## src/rtl/reg_bus_arbiter_pkg.sv

```systemverilog
`default_nettype none
// ============================================================================
// reg_bus_arbiter_pkg : shared FSM encodings and requester indices
// Revision: 1.0
// ============================================================================
package reg_bus_arbiter_pkg;

    localparam logic [1:0] ST_IDLE  = 2'd0;
    localparam logic [1:0] ST_ISSUE = 2'd1;
    localparam logic [1:0] ST_WAIT  = 2'd2;
    localparam logic [1:0] ST_DONE  = 2'd3;

    localparam logic REQ_FW  = 1'b0;
    localparam logic REQ_ETH = 1'b1;

    function automatic logic [1:0] onehot2(input logic idx);
        return idx ? 2'b10 : 2'b01;
    endfunction

endpackage : reg_bus_arbiter_pkg
`default_nettype wire

```

## src/rtl/rr_arb2.sv

```systemverilog
`default_nettype none
// ============================================================================
// rr_arb2 : two-way round-robin picker; on a tie the one not granted last wins
// Revision: 1.0
// ============================================================================
module rr_arb2
    import reg_bus_arbiter_pkg::*;
(
    input  logic [1:0] req,
    input  logic       last,
    output logic       grant,
    output logic       valid
);

    always_comb begin
        valid = |req;
        if (req == 2'b11) begin
            grant = ~last;
        end else if (req[REQ_ETH]) begin
            grant = REQ_ETH;
        end else begin
            grant = REQ_FW;
        end
    end

endmodule : rr_arb2
`default_nettype wire

```

## src/rtl/reg_bus_arbiter.sv

```systemverilog
`default_nettype none
// ============================================================================
// reg_bus_arbiter : FireWire/Ethernet arbiter onto a shared register file bus.
// Optional REG_ARB_LOCK_EN lets an owner hold the bus for up to MAX_LOCK txns.
// Revision: 1.0
// ============================================================================
module reg_bus_arbiter
    import reg_bus_arbiter_pkg::*;
#(
    parameter int READ_LAT = 1,
    parameter int MAX_LOCK = 64
) (
    input  logic        sysclk,
    input  logic        reset,
    input  logic [1:0]  req,
    input  logic [1:0]  wr,
    input  logic [1:0]  lock,
    input  logic [31:0] addr,
    input  logic [63:0] wdata,
    output logic [1:0]  ack,
    output logic [31:0] rdata,
    output logic [15:0] reg_raddr,
    output logic [15:0] reg_waddr,
    output logic [31:0] reg_wdata,
    output logic        reg_wen,
    input  logic [31:0] reg_rdata,
    output logic        busy,
    output logic        owner
);

    logic [1:0]  r_state;
    logic [1:0]  w_state_nxt;
    logic        r_wr;
    logic        r_owner;
    logic        r_prio;
    logic [15:0] r_addr;
    logic [31:0] r_wdata;
    logic [31:0] r_rdata;
    logic [2:0]  r_wait_cnt;
    logic [1:0]  w_req_eff;
    logic        w_grant;
    logic        w_valid;
    logic        w_take;

    assign w_take = (r_state == ST_IDLE) && w_valid;

    // r_prio is the favoured requester; the picker wants the last grantee.
    rr_arb2 u_rr_arb2 (
        .req   (w_req_eff),
        .last  (~r_prio),
        .grant (w_grant),
        .valid (w_valid)
    );

`ifdef REG_ARB_LOCK_EN
    logic       r_locked;
    logic [7:0] r_lock_cnt;
    logic [7:0] w_lock_cnt_inc;

    // r_lock_cnt stays below MAX_LOCK (<= 255), so the increment cannot wrap.
    assign w_lock_cnt_inc = (r_locked ? r_lock_cnt : 8'd0) + 8'd1;

    always_comb begin
        w_req_eff = req;
        if (r_locked && req[r_owner]) begin
            w_req_eff = req & onehot2(r_owner);
        end
    end

    always_ff @(posedge sysclk) begin
        if (reset) begin
            r_locked   <= 1'b0;
            r_lock_cnt <= 8'd0;
        end else if ((r_state == ST_IDLE) && r_locked && !req[r_owner]) begin
            r_locked   <= 1'b0;
            r_lock_cnt <= 8'd0;
        end else if (r_state == ST_DONE) begin
            if (lock[r_owner] && req[r_owner] && (w_lock_cnt_inc < 8'(MAX_LOCK))) begin
                r_locked   <= 1'b1;
                r_lock_cnt <= w_lock_cnt_inc;
            end else begin
                r_locked   <= 1'b0;
                r_lock_cnt <= 8'd0;
            end
        end
    end
`else
    logic w_unused_cfg;

    assign w_unused_cfg = ^{lock, 8'(MAX_LOCK)};
    assign w_req_eff    = req;
`endif

    always_ff @(posedge sysclk) begin
        if (reset) begin
            r_state <= ST_IDLE;
        end else begin
            r_state <= w_state_nxt;
        end
    end

    always_comb begin
        w_state_nxt = r_state;
        case (r_state)
            ST_IDLE:  if (w_valid) w_state_nxt = ST_ISSUE;
            ST_ISSUE: w_state_nxt = r_wr ? ST_DONE : ST_WAIT;
            ST_WAIT:  if (r_wait_cnt == 3'd0) w_state_nxt = ST_DONE;
            ST_DONE:  w_state_nxt = ST_IDLE;
            default:  w_state_nxt = ST_IDLE;
        endcase
    end

    // Command is captured at grant so a dropped req cannot cancel it.
    always_ff @(posedge sysclk) begin
        if (reset) begin
            r_wr       <= 1'b0;
            r_owner    <= REQ_FW;
            r_prio     <= REQ_FW;
            r_addr     <= 16'd0;
            r_wdata    <= 32'd0;
            r_rdata    <= 32'd0;
            r_wait_cnt <= 3'd0;
        end else begin
            if (w_take) begin
                r_owner <= w_grant;
                r_prio  <= ~w_grant;
                r_wr    <= wr[w_grant];
                r_addr  <= w_grant ? addr[31:16] : addr[15:0];
                r_wdata <= w_grant ? wdata[63:32] : wdata[31:0];
                r_rdata <= 32'd0;
            end
            if (r_state == ST_ISSUE) begin
                r_wait_cnt <= 3'(READ_LAT - 1);
            end
            if (r_state == ST_WAIT) begin
                r_wait_cnt <= r_wait_cnt - 3'd1;
                if (r_wait_cnt == 3'd0) begin
                    r_rdata <= reg_rdata;
                end
            end
        end
    end

    always_comb begin
        ack     = 2'b00;
        rdata   = 32'd0;
        reg_wen = 1'b0;
        busy    = (r_state != ST_IDLE);
        if (r_state == ST_DONE) begin
            ack   = onehot2(r_owner);
            rdata = r_rdata;
        end
        if (r_state == ST_ISSUE) begin
            reg_wen = r_wr;
        end
    end

    assign reg_raddr = r_addr;
    assign reg_waddr = r_addr;
    assign reg_wdata = r_wdata;
    assign owner     = r_owner;

endmodule : reg_bus_arbiter
`default_nettype wire

```

## config.mk

```make
export PLATFORM = ihp-sg13g2
export DESIGN_NAME = reg_bus_arbiter
export DESIGN_NICKNAME = d
export VERILOG_FILES = /design/src/rtl/reg_bus_arbiter_pkg.sv /design/src/rtl/rr_arb2.sv /design/src/rtl/reg_bus_arbiter.sv
export SDC_FILE = /design/constraint.sdc
export NUM_CORES = 1
export LEC_CHECK = 0
export ABC_CLOCK_PERIOD_IN_PS = 2000
export BUFFER_PORTS_ARGS = -buffer_cell sg13g2_buf_2
export CAP_MARGIN = 0
export CORE_MARGIN = 18
export CORE_UTILIZATION = 52
export CTS_CLUSTER_SIZE = 7
export DETAILED_ROUTE_END_ITERATION = 8
export GPL_TIMING_DRIVEN = 0
export MAX_ROUTING_LAYER = Metal4
export PLACE_DENSITY_LB_ADDON = 0.1
export SLEW_MARGIN = 20
export SYNTH_ARGS = -nofsm -noshare
export SYNTH_HDL_FRONTEND = slang
export SYNTH_SLANG_ARGS = --single-unit
```

## constraint.sdc

```tcl
create_clock -name sysclk -period 2 [get_ports sysclk]
set_input_delay 0.2 -clock sysclk [delete_from_list [all_inputs] [get_ports sysclk]]
set_output_delay 0.2 -clock sysclk [all_outputs]
set_load 0.01 [all_outputs]
```

* Word-level counts from Yosys, hierarchy flattened
Cells that the tools add are included.
** Word-level totals
- Flip-flop bits (word level) :: 88
- Bits of input ports :: 136
- Output and inout port bits :: 101
- Logic and storage cells :: 43
** Operators by class
- Add/sub/neg operators :: 1
- $lt $le $gt $ge :: 1
- Equality and inequality tests :: 6
- Multiplexer cells :: 19
- Bitwise operators :: 1
- Reduce and logical (&&, ||, !) cells :: 7
** Operators by type and width (number)
- 32-bit 2-to-1 mux :: 5
- 16-bit 2-to-1 mux :: 1
- 2-bit 2-to-1 mux :: 4
- 2-bit case mux with 4 select lines :: 1
- 2-bit equality test, second input constant :: 3
- 1-bit 2-to-1 mux :: 6
- 3-bit 2-to-1 mux :: 2
- 2-bit inequality test, second input constant :: 2
- 2-bit nonzero test :: 2
- 3-bit zero test :: 1
- 3-bit by 1-bit subtractor with 3-bit output, second input constant :: 1
- 2-bit by 1-bit equality test with 1-bit output, second input constant :: 1
- 2-bit zero test :: 1
- 1-bit by 2-bit < comparator with 1-bit output, second input constant :: 1
- 2-bit AND reduction :: 1
- 2-bit OR reduction :: 1
- 1-bit logical AND :: 1
- 1-bit NOT :: 1

* Depth between registers and ports, before layout
Gate-level depths: netlist (run 1).
- Word-level depth :: 5
- Mapped depth :: 8
- Gate-level depth less buffers :: 4

* Cells and area by module
Synthesis (run 1) repeated with hierarchy kept, for this count alone.
** Unflattened totals
- Cells, all modules :: 560
- Area, all modules :: 9325.9 um^2
** By module, submodules not included
- reg_bus_arbiter :: instances 1, cells each 557, area an instance 9302.4 um^2, seq. area each 4311.0 um^2
- rr_arb2 :: instances 1, cells each 3, area an instance 23.6 um^2, seq. area each 0.0 um^2

* Worst setup path before layout (run 1)
Ideal clock, no wire load.
- Path type :: reg-to-reg
- Start :: register r_state[0]
- End :: register r_rdata[18]
- Library setup time :: 0.128 ns
- Arrival :: 0.912 ns
- Data required time :: 1.872 ns
- Setup slack :: 0.960 ns
- Cell stages (with the launch flop) :: 7
- Buffers on the path :: 2
- Clock period less this slack :: 1.040 ns
- Cells stage by stage :: dfrbpq_1 buf_16 or2_2 nor3_2 buf_8 nand2_2 a21oi_2
** Between the ends
- Word-level cells in the longest chain between the ends :: 5
- Elaborated cells on any way between the ends :: 6
- Classes of those cells :: eq/ne: 1; mux: 3; reduce/logical: 2
** Ends and longest elaborated chain
- start: declaration :: line reg_bus_arbiter.sv:31 : logic [1:0] r_state;
- start signal: assignment :: line reg_bus_arbiter.sv:98 : r_state <= w_state_nxt;
- 2-bit zero test :: line reg_bus_arbiter.sv:45 : assign w_take = (r_state == ST_IDLE) && w_valid;
- 1-bit logical AND :: line reg_bus_arbiter.sv:45
- 32-bit 2-to-1 mux :: line reg_bus_arbiter.sv:124 : if (w_take) begin
- 32-bit 2-to-1 mux :: line reg_bus_arbiter.sv:137 : if (r_wait_cnt == 3'd0) begin
- 32-bit 2-to-1 mux (*) :: line reg_bus_arbiter.sv:135 : if (r_state == ST_WAIT) begin
- end signal: assignment :: line reg_bus_arbiter.sv:138 : r_rdata <= reg_rdata;
- end: declaration :: line reg_bus_arbiter.sv:38 : logic [31:0] r_rdata;
Mark *: on every way between the ends. The rest lies on a longest branch, timed or not.
A chain may end at the register's enable or synchronous reset.

* Worst setup path in the final report (run 1)
- Start :: register r_state[1]
- End :: output rdata[8]
** Between the ends
- Word-level cells in the longest chain between the ends :: 2
** Ends and longest elaborated chain
- 2-bit equality test :: line reg_bus_arbiter.sv:149 : if (r_state == ST_DONE) begin
- 32-bit 2-to-1 mux :: line reg_bus_arbiter.sv:149
- end: declaration :: line reg_bus_arbiter.sv:21 : output logic [31:0] rdata,
No other way between the ends.

==> reports/results.ini, run 1 <==
[clocking]
clock_latency_ns = 0.34
cts_resized = 0
cts_buffers = 17
hold_buffers = 0
clkSinkCount = 88
cts_tree = built
htreeDepth = 4
clockBufferDepth = 2
cts_setup_buffers = 0
path_clk_slew_ns = 0.04
cts_root_buffer = buf_4

[floorplanning]
well_tap_count = 0
core_area_um2 = 14980
dieArea_um2 = 25680
die_h_um = 160.3
ioPinCount = 237
rows = 32
start_util_pct = 53.60
dieWidth_um = 160.3

[grt]
track_usage_pct = 15.71
grt_pass1_vias = 4742
grt_overflow = 0
grt_antenna_before_repair = 0
grt_pass1_wl_mm = 32.72
grt_start_max_net_pins = 17

[outcome]
violations = fanout limit
status = complete, but fails checks

[timing]
fin_ws_ns = 0.1693
finalClockSkew_ns = 0.009832
fmax_ghz = 0.5462
setup_viol = 0
fin_crit_sh_pct = 91.53
hold_viol = 0
finalSetupTns_ns = 0
finalCriticalPeriod_ns = 1.831
drv_fanout = 1
slew_headroom_pct = 87.68
report.final.slew_viol_count = 0
rsz0062_at_grt = false
tightest_slew_ns = 0.3090

[power]
p_per_area_nw_per_um2 = 510.2
power_leakage_nw = 285.2
power.total_mw = 5.938
irDropWorstVdd_uv = 8986

[synth]
seq_area_frac_synth_pct = 53.71
syn_inst = 469
yosysTopAreaCell = dfrbpq_1
synth_area_um2 = 8029
yosys-top-cells-area = dfrbpq_1 (54%), a22oi_1 (6.6%), a21oi_1 (6.4%)
synth-seq-cells = 88
yosysTopAreaCellShare_pct = 53.71
synth.distinct_cells = 26
yosysWarnings = 1
avgSynthCellArea_um2 = 17.12

[critical_path]
crit_required_ns = 1.80
crit_arrival_ns = 1.63
endpoint_kind = output pin
critPathMaxFanout = 8
start_kind = flop
setup.worst_path.class = reg -> out

[final_layout]
n_fill_cell = 684
layout.area.seq_um2 = 4311
syn_to_final_growth_pct = 44.97
drive_above_1_share_pct = 38.86
layout.nets = 992
multi_input_area_um2 = 3104
finish.instance_area_um2 = 11640
diodes = 0

[detailed_routing]
dr.pass1.iters = 4
postRouteAntennaNets = 0
avgRoutedWirePerCell_um = 25.57
routed_wirelength_mm = 22.04
drc = 0
drtIter0Drc = 223
via_per_inst = 5.220
num_vias = 4500

[placed_design]
place_hpwl_mm = 18.10
gp_congestion = 0.7310
place_ws_ns = 0.3696
placed_cell_area_um2 = 11060
portBuffers = 233

[hold_path]
hold_path_class = in -> reg

[run]
max_cap_viol_count = 0

## metrics by stage
| stage | hold WS (ns) | cells | utilization (%) |
|---|---|---|---|
| 2_1_floorplan | 0.2809 | 556 | - |
| 3_3_place_gp | 0.2908 | 789 | 71.92 |
| 3_5_place_dp | 0.2960 | 828 | 73.81 |
| 4_1_cts | 0.01524 | 853 | 76.72 |
| 5_1_grt | 0.0002671 | 862 | 77.70 |
| 6_report | 0.02839 | 862 | 77.70 |
## layout by cell type (no fill, tap or decap), drive strengths merged, types with 2 or more instances in the layout
master	instances
dfrbpq	88
a21oi	86
nand2b	3
xnor2	2
nor3	7
o21ai	4
a22oi	49
nand2	83
nand3	33
and3	3
dlygate4sd3	9
and2	35
tiehi	88
nor2	6
buf	349
nor2b	3
inv	12
## area by class of cell
class                      count  area share [%]
buffer                        60           5.019
inverter                       4          0.1871
clock inverter                 8          0.3741
timing repair buffer         281           21.85
clock buffer                  17           3.367
tie                           88           5.487
sequential                    88           37.04
multi-input combinational    316           26.67
## state kept, by name, summed over array words and instances (netlist names)
signal      count
r_rdata        32
reg_wdata      32
reg_raddr      16
r_wait_cnt      3
r_state         2
owner           1
r_prio          1
r_wr            1
## Yosys cell counts
library cell and count:
a21oi_2 29, nand2b_2 1, nor2_1 4, nor2_2 2
buf_2 16, dfrbpq_1 88, o21ai_1 4, xnor2_1 2
nand3_1 33, a22oi_1 49, buf_1 38, nand2_2 29
or3_1 1, nor2b_1 3, inv_1 4, tiehi 1
buf_16 1, a21oi_1 57, nor3_2 1, and2_1 35
nand2b_1 2, and3_1 3, or2_2 1, nand2_1 54
buf_8 5, nor3_1 6
## cell families (layout without fill, tap and decap cells)
| logic type | count (synthesis) | after routing | synth area share [%] |
|---|---|---|---|
| compound gates | 139 | 139 | 18.76 |
| buf+inv | 64 | 370 | 7.550 |
| flops | 88 | 88 | 53.71 |
| xor+xnor | 2 | 2 | 0.3617 |
| other cells | 1 | 88 | 0.09042 |
| simple gates | 175 | 175 | 19.53 |
## critical path, cell delays in order (launching register included)
cell      delay [ns]
dfrbpq_1        0.21
buf_1           0.12
buf_1           0.18
and2_1          0.12
buf_1           0.15
buf_2           0.13
buf_1           0.16
and2_1          0.14
buf_2           0.09
## layer usage
metal	vias up	part of all wire, %	wire [um]	global-route usage, %
Metal1	2370	-	-	-
Metal2	1999	56	12360	29.32
Metal3	131	41	9022	17.12
Metal4	0	3.0	656	0.2306
Metal5	-	0	0	-
## final timing paths
check                                 start      endpoint  cells past startpoint  slack, ns
worst max-delay path             r_state[1]      rdata[8]                      8       0.17
worst min-delay path              wdata[37]  reg_wdata[5]                      3       0.03
worst max register to register   r_state[0]    r_rdata[0]                     10       0.33
worst min register to register  r_rdata[31]   r_rdata[31]                      2       0.31
## power breakdown
part | internal (mW) | switching (mW)
clock network | 0.615 | 0.459
logic | 0.800 | 1.03
registers | 2.89 | 0.145
Note: power is estimated with default switching activity, not from simulation.
==> run 2: changes to the inputs <==
- CORE_ASPECT_RATIO: default -> 0.6
==> run 2 against run 1 <==
The flow still finishes with violations (fanout limit); maximum frequency up 1.7%; critical path depth is the same; worst hold slack improved by 0.034 ns; critical path type unchanged; critical endpoint is now rdata[24]; largest cell class unchanged; largest power group unchanged.
==> reports/results.ini, run 2 (synthesis results as in run 1) <==
[timing]
setup_viol = 0
hold_viol = 0
whs_ns = 0.06280
fin_ws_ns = 0.2003
finalClockSkew_ns = 0.01067
finalSetupTns_ns = 0
fin_crit_sh_pct = 89.98
slew_headroom_pct = 87.49
drv_fanout = 1
finalCriticalPeriod_ns = 1.800
tightest_slew_ns = 0.3136
fmax_ghz = 0.5557
report.final.slew_viol_count = 0
rsz0062_at_grt = false

[critical_path]
crit_required_ns = 1.80
cp_slowest_cell = dfrbpq_1
critPathMaxFanout = 8
endpoint_kind = output pin
critPathMaxStageDelay_ns = 0.21
path_cells = buf_1 -> buf_1 -> and2_1 -> buf_1 -> buf_2 -> buf_1 -> and2_1 -> buf_2
cp_common_cell = buf_1
crit_arrival_ns = 1.60
start_kind = flop
setup.worst_path.class = reg -> out

[floorplanning]
well_tap_count = 0
start_util_pct = 53.15
rows = 25
ioPinCount = 237
dieWidth_um = 196.4
core_area_um2 = 15100
die_h_um = 132.3
dieArea_um2 = 25980

[placed_design]
gp_congestion = 0.7622
place_hpwl_mm = 18.98
dpl.cell_count = 828
portBuffers = 233
placed_cell_area_um2 = 11060
place_ws_ns = 0.2716

[grt]
grt_pass1_vias = 4796
grt_antenna_before_repair = 0
grt_start_max_net_pins = 17
grt_pass1_wl_mm = 34.07
grt_overflow = 0
track_usage_pct = 16.38

[detailed_routing]
routed_wirelength_mm = 23.09
drtIter0Drc = 224
dr.pass1.iters = 4
via_per_inst = 5.265
drc = 0
num_vias = 4491
avgRoutedWirePerCell_um = 27.07
postRouteAntennaNets = 0

[power]
power_leakage_nw = 290.3
power.total_mw = 6.661
p_per_area_nw_per_um2 = 562.1
irDropWorstVdd_uv = 13470

[final_layout]
drive_above_1_share_pct = 39.27
layout.nets = 983
layout_commonest_cell = buf_2
syn_to_final_growth_pct = 47.59
final_cell_mix = buf_2 (249), dfrbpq_1 (88), tiehi (88)
diodes = 0
n_fill_cell = 671
final_cell_count_no_fill = 853
post-route-util_pct = 78.45
finish.instance_area_um2 = 11850

[clocking]
clkSinkCount = 88
htreeDepth = 4
cts_root_buffer = buf_8
clockBufferDepth = 2
cts_setup_buffers = 0
clock_latency_ns = 0.30
cts_buffers = 17
cts_resized = 0
hold_buffers = 0
path_clk_slew_ns = 0.03
cts_tree = built

[run]
max_cap_viol_count = 0

[outcome]
violations = fanout limit
status = complete, but fails checks

[hold_path]
hold_path_class = in -> reg

==> run 2: power by group <==
| part | switching (mW) | internal, mW |
|---|---|---|
| registers | 0.146 | 2.90 |
| logic | 1.06 | 0.790 |
| clock network | 0.563 | 1.21 |
==> run 2: worst paths after layout <==
| kind | cells past startpoint | endpoint | start | slack (ns) |
|---|---|---|---|---|
| worst max register to register | 11 | reg_wdata[12] | r_state[0] | 0.23 |
| worst max-delay path | 8 | rdata[24] | r_state[1] | 0.20 |
| worst min register to register | 2 | r_rdata[0] | r_rdata[0] | 0.31 |
| worst min-delay path | 3 | r_rdata[21] | reg_rdata[21] | 0.06 |
==> run 2: area by class of cell <==
| class | instances | area, um2 | share of cell area [%] |
|---|---|---|---|
| flip-flops and latches | 88 | 4311 | 36.38 |
| multi-input cells | 316 | 3104 | 26.20 |
| repair buffers | 272 | 2397 | 20.23 |
| clock buffers | 17 | 749.3 | 6.324 |
| tie cells | 88 | 638.7 | 5.390 |
| plain buffers | 60 | 584.2 | 4.930 |
| clock inverters | 8 | 43.55 | 0.3675 |
| inverters | 4 | 21.77 | 0.1837 |
==> run 2: critical path, delay by kind of cell, from the launching register on <==
kind	cells	cell delay, ns
buf+inv	6	0.84
flops	1	0.21
simple gates	2	0.26
==> run 2: routing by layer <==
| layer | track usage (%) | wire length [um] | share of wire, % |
|---|---|---|---|
| Metal2 | 27.15 | 11380 | 49 |
| Metal3 | 20.62 | 11360 | 49 |
| Metal4 | 0 | 353 | 1.5 |
| Metal5 | - | 0 | 0 |
==> run 3: changes to the inputs <==
- ABC_AREA: default -> 1
- CORE_UTILIZATION: 52 -> 55
==> run 3 against run 2 <==
The run still ends with fanout limit unresolved; final cell count increased by 21%; first-iteration DRC count is the same; clock power is essentially flat; global-route usage up 0.35 points; worst hold slack improved by 0.033 ns; via count increased by 20%; synthesized cell count rose by 35%; power down 16%; critical path depth grew 6.
==> reports/results.ini, run 3 <==
[outcome]
status = complete, but fails checks
violations = fanout limit

[timing]
fmax_ghz = 0.5652
drv_fanout = 1
rsz0062_at_grt = false
fin_crit_sh_pct = 88.46
finalCriticalPeriod_ns = 1.769
finalClockSkew_ns = 0.005560
tightest_slew_ns = 0.4449
report.final.slew_viol_count = 0
finalSetupTns_ns = 0
setup_viol = 0
slew_headroom_pct = 82.26
fin_ws_ns = 0.2308
hold_viol = 0

[clocking]
cts_root_buffer = buf_8
htreeDepth = 4
clockBufferDepth = 2
hold_buffers = 0
cts_tree = built
cts_resized = 0
cts_setup_buffers = 0
cts_buffers = 17
path_clk_slew_ns = 0.03
clock_latency_ns = 0.30
clkSinkCount = 88

[final_layout]
final_cell_count_no_fill = 1030
layout_commonest_cell = buf_2
final_cell_mix = buf_2 (241), buf_1 (96), nor2b_1 (89)
finish.instance_area_um2 = 13660
diodes = 0
drive_above_1_share_pct = 39.71
syn_to_final_growth_pct = 40.17
layout.nets = 1160

[grt]
grt_antenna_before_repair = 0
grt_overflow = 0
grt_pass1_wl_mm = 39.82
grt_pass1_vias = 5744
track_usage_pct = 16.74
grt_start_max_net_pins = 17

[critical_path]
crit_arrival_ns = 1.94
rr_startpoint = r_state[0]
critPathMaxFanout = 8
start_kind = flop
endpoint_kind = flop
cp-startpoint = r_state[0]
setup.worst_path.class = reg -> reg
crit_required_ns = 2.17

[power]
p_per_area_nw_per_um2 = 410.6
irDropWorstVdd_uv = 15690
power_leakage_nw = 350.6

[synth]
yosysTopAreaCellShare_pct = 44.23
syn_inst = 633
synth_flop_cell = dfrbpq_1
yosysWarnings = 1
avgSynthCellArea_um2 = 15.40
ys_top_cells_by_count = nor2b_1 (89), dfrbpq_1 (88), nand2_2 (80)
seq_area_frac_synth_pct = 44.23
synth-seq-cells = 88
yosys-top-cells-area = dfrbpq_1 (44%), nand2_2 (8.9%), nor2b_1 (8.3%)
synth_area_um2 = 9747
yosysMostFrequentCell = nor2b_1
yosysTopAreaCell = dfrbpq_1
synth.distinct_cells = 22

[detailed_routing]
routed_wirelength_mm = 26.50
postRouteAntennaNets = 0
drtIter0Drc = 224
dr.pass1.iters = 4
drc = 0
via_per_inst = 5.251
num_vias = 5409
avgRoutedWirePerCell_um = 25.73

[placed_design]
portBuffers = 233
gp_congestion = 0.7379
dpl.cell_count = 1005
place_hpwl_mm = 22.00
placed_cell_area_um2 = 12870
place_ws_ns = 0.2266

[floorplanning]
well_tap_count = 0
ioPinCount = 237
dieWidth_um = 207.9
core_area_um2 = 17490
dieArea_um2 = 28920
rows = 27
start_util_pct = 55.73
die_h_um = 139.1

[hold_path]
hold_path_class = in -> reg
hold_start = reg_rdata[7]

[run]
max_cap_viol_count = 0

[run 3: cell types whose count changed in the layout (fill, tap and decap cells not counted), moves of 20 or more]
cell | previous run | this run
a21oi_1 | 57 | 37
nand4_1 | 0 | 49
nand3_1 | 33 | 57
and2_1 | 35 | 0
nor2b_1 | 3 | 89
a22oi_1 | 49 | 0
nand2_2 | 29 | 80
nor2_1 | 4 | 37
nor2b_2 | 0 | 40
nand2_1 | 54 | 31
o21ai_1 | 4 | 28
a21oi_2 | 29 | 0
[run 3: final cells by class]
type / instances / area (um2)
buffer: 75 / 943.5
clock buffer: 17 / 749.3
clock inverter: 8 / 43.55
fill: 757 / 3827
inverter: 14 / 90.72
multi-input combinational: 455 / 4394
sequential: 88 / 4311
tie: 88 / 638.7
timing repair buffer: 285 / 2491
[run 3: per-layer routing]
metal   global-route usage (%)  routed length (um)  vias up
Metal5                       -                   0        -
Metal4                 0.09194                 710        0
Metal3                   21.36               12870      119
Metal2                   27.54               12920     2452
Metal1                       -                   -     2838
[run 3: path summary, 6_finish.rpt]
path	end	slack, ns	cells past startpoint
max reg2reg	reg_wdata[28]	0.23	14
max	reg_wdata[28]	0.23	14
min reg2reg	r_prio	0.30	2
min	r_rdata[7]	0.1	3
[run 3: metrics by stage]
step / util (%) / hold WS [ns] / power (mW)
2_1_floorplan: - / 0.2782 / 3.401
3_3_place_gp: 71.43 / 0.2927 / 3.732
3_5_place_dp: 73.59 / 0.2957 / 3.830
4_1_cts: 78.12 / 0.08416 / 5.625
5_1_grt: 78.12 / 0.08416 / 5.816
6_report: 78.12 / 0.09566 / 5.610
[run 3: worst max-delay path, cell delays in order, from the launching register on]
cell      delay (ns)
dfrbpq_1        0.22
nor2_2          0.06
buf_8           0.08
inv_2           0.03
nor2_2          0.03
buf_8           0.09
inv_4           0.04
buf_16          0.07
buf_1           0.35
buf_16          0.18
buf_1           0.24
nand2_2         0.10
nand2_2         0.06
nor2b_2         0.04
nor2b_1         0.07
[run 3: logic make-up after synthesis]
group / Yosys count / share of synthesized area [%]
other: 1 / 0.07446
and+or+nand+nor: 389 / 38.91
AOI/OAI and AO/OA: 66 / 6.180
buffers and inverters: 89 / 10.61
DFF: 88 / 44.23
[run 3: power breakdown]
group          switching (mW)  internal [mW]  total (mW)
clock network           0.575           1.21        1.78
logic                   0.587          0.554        1.14
registers              0.0727           2.61        2.69
total                    1.23           4.37        5.61
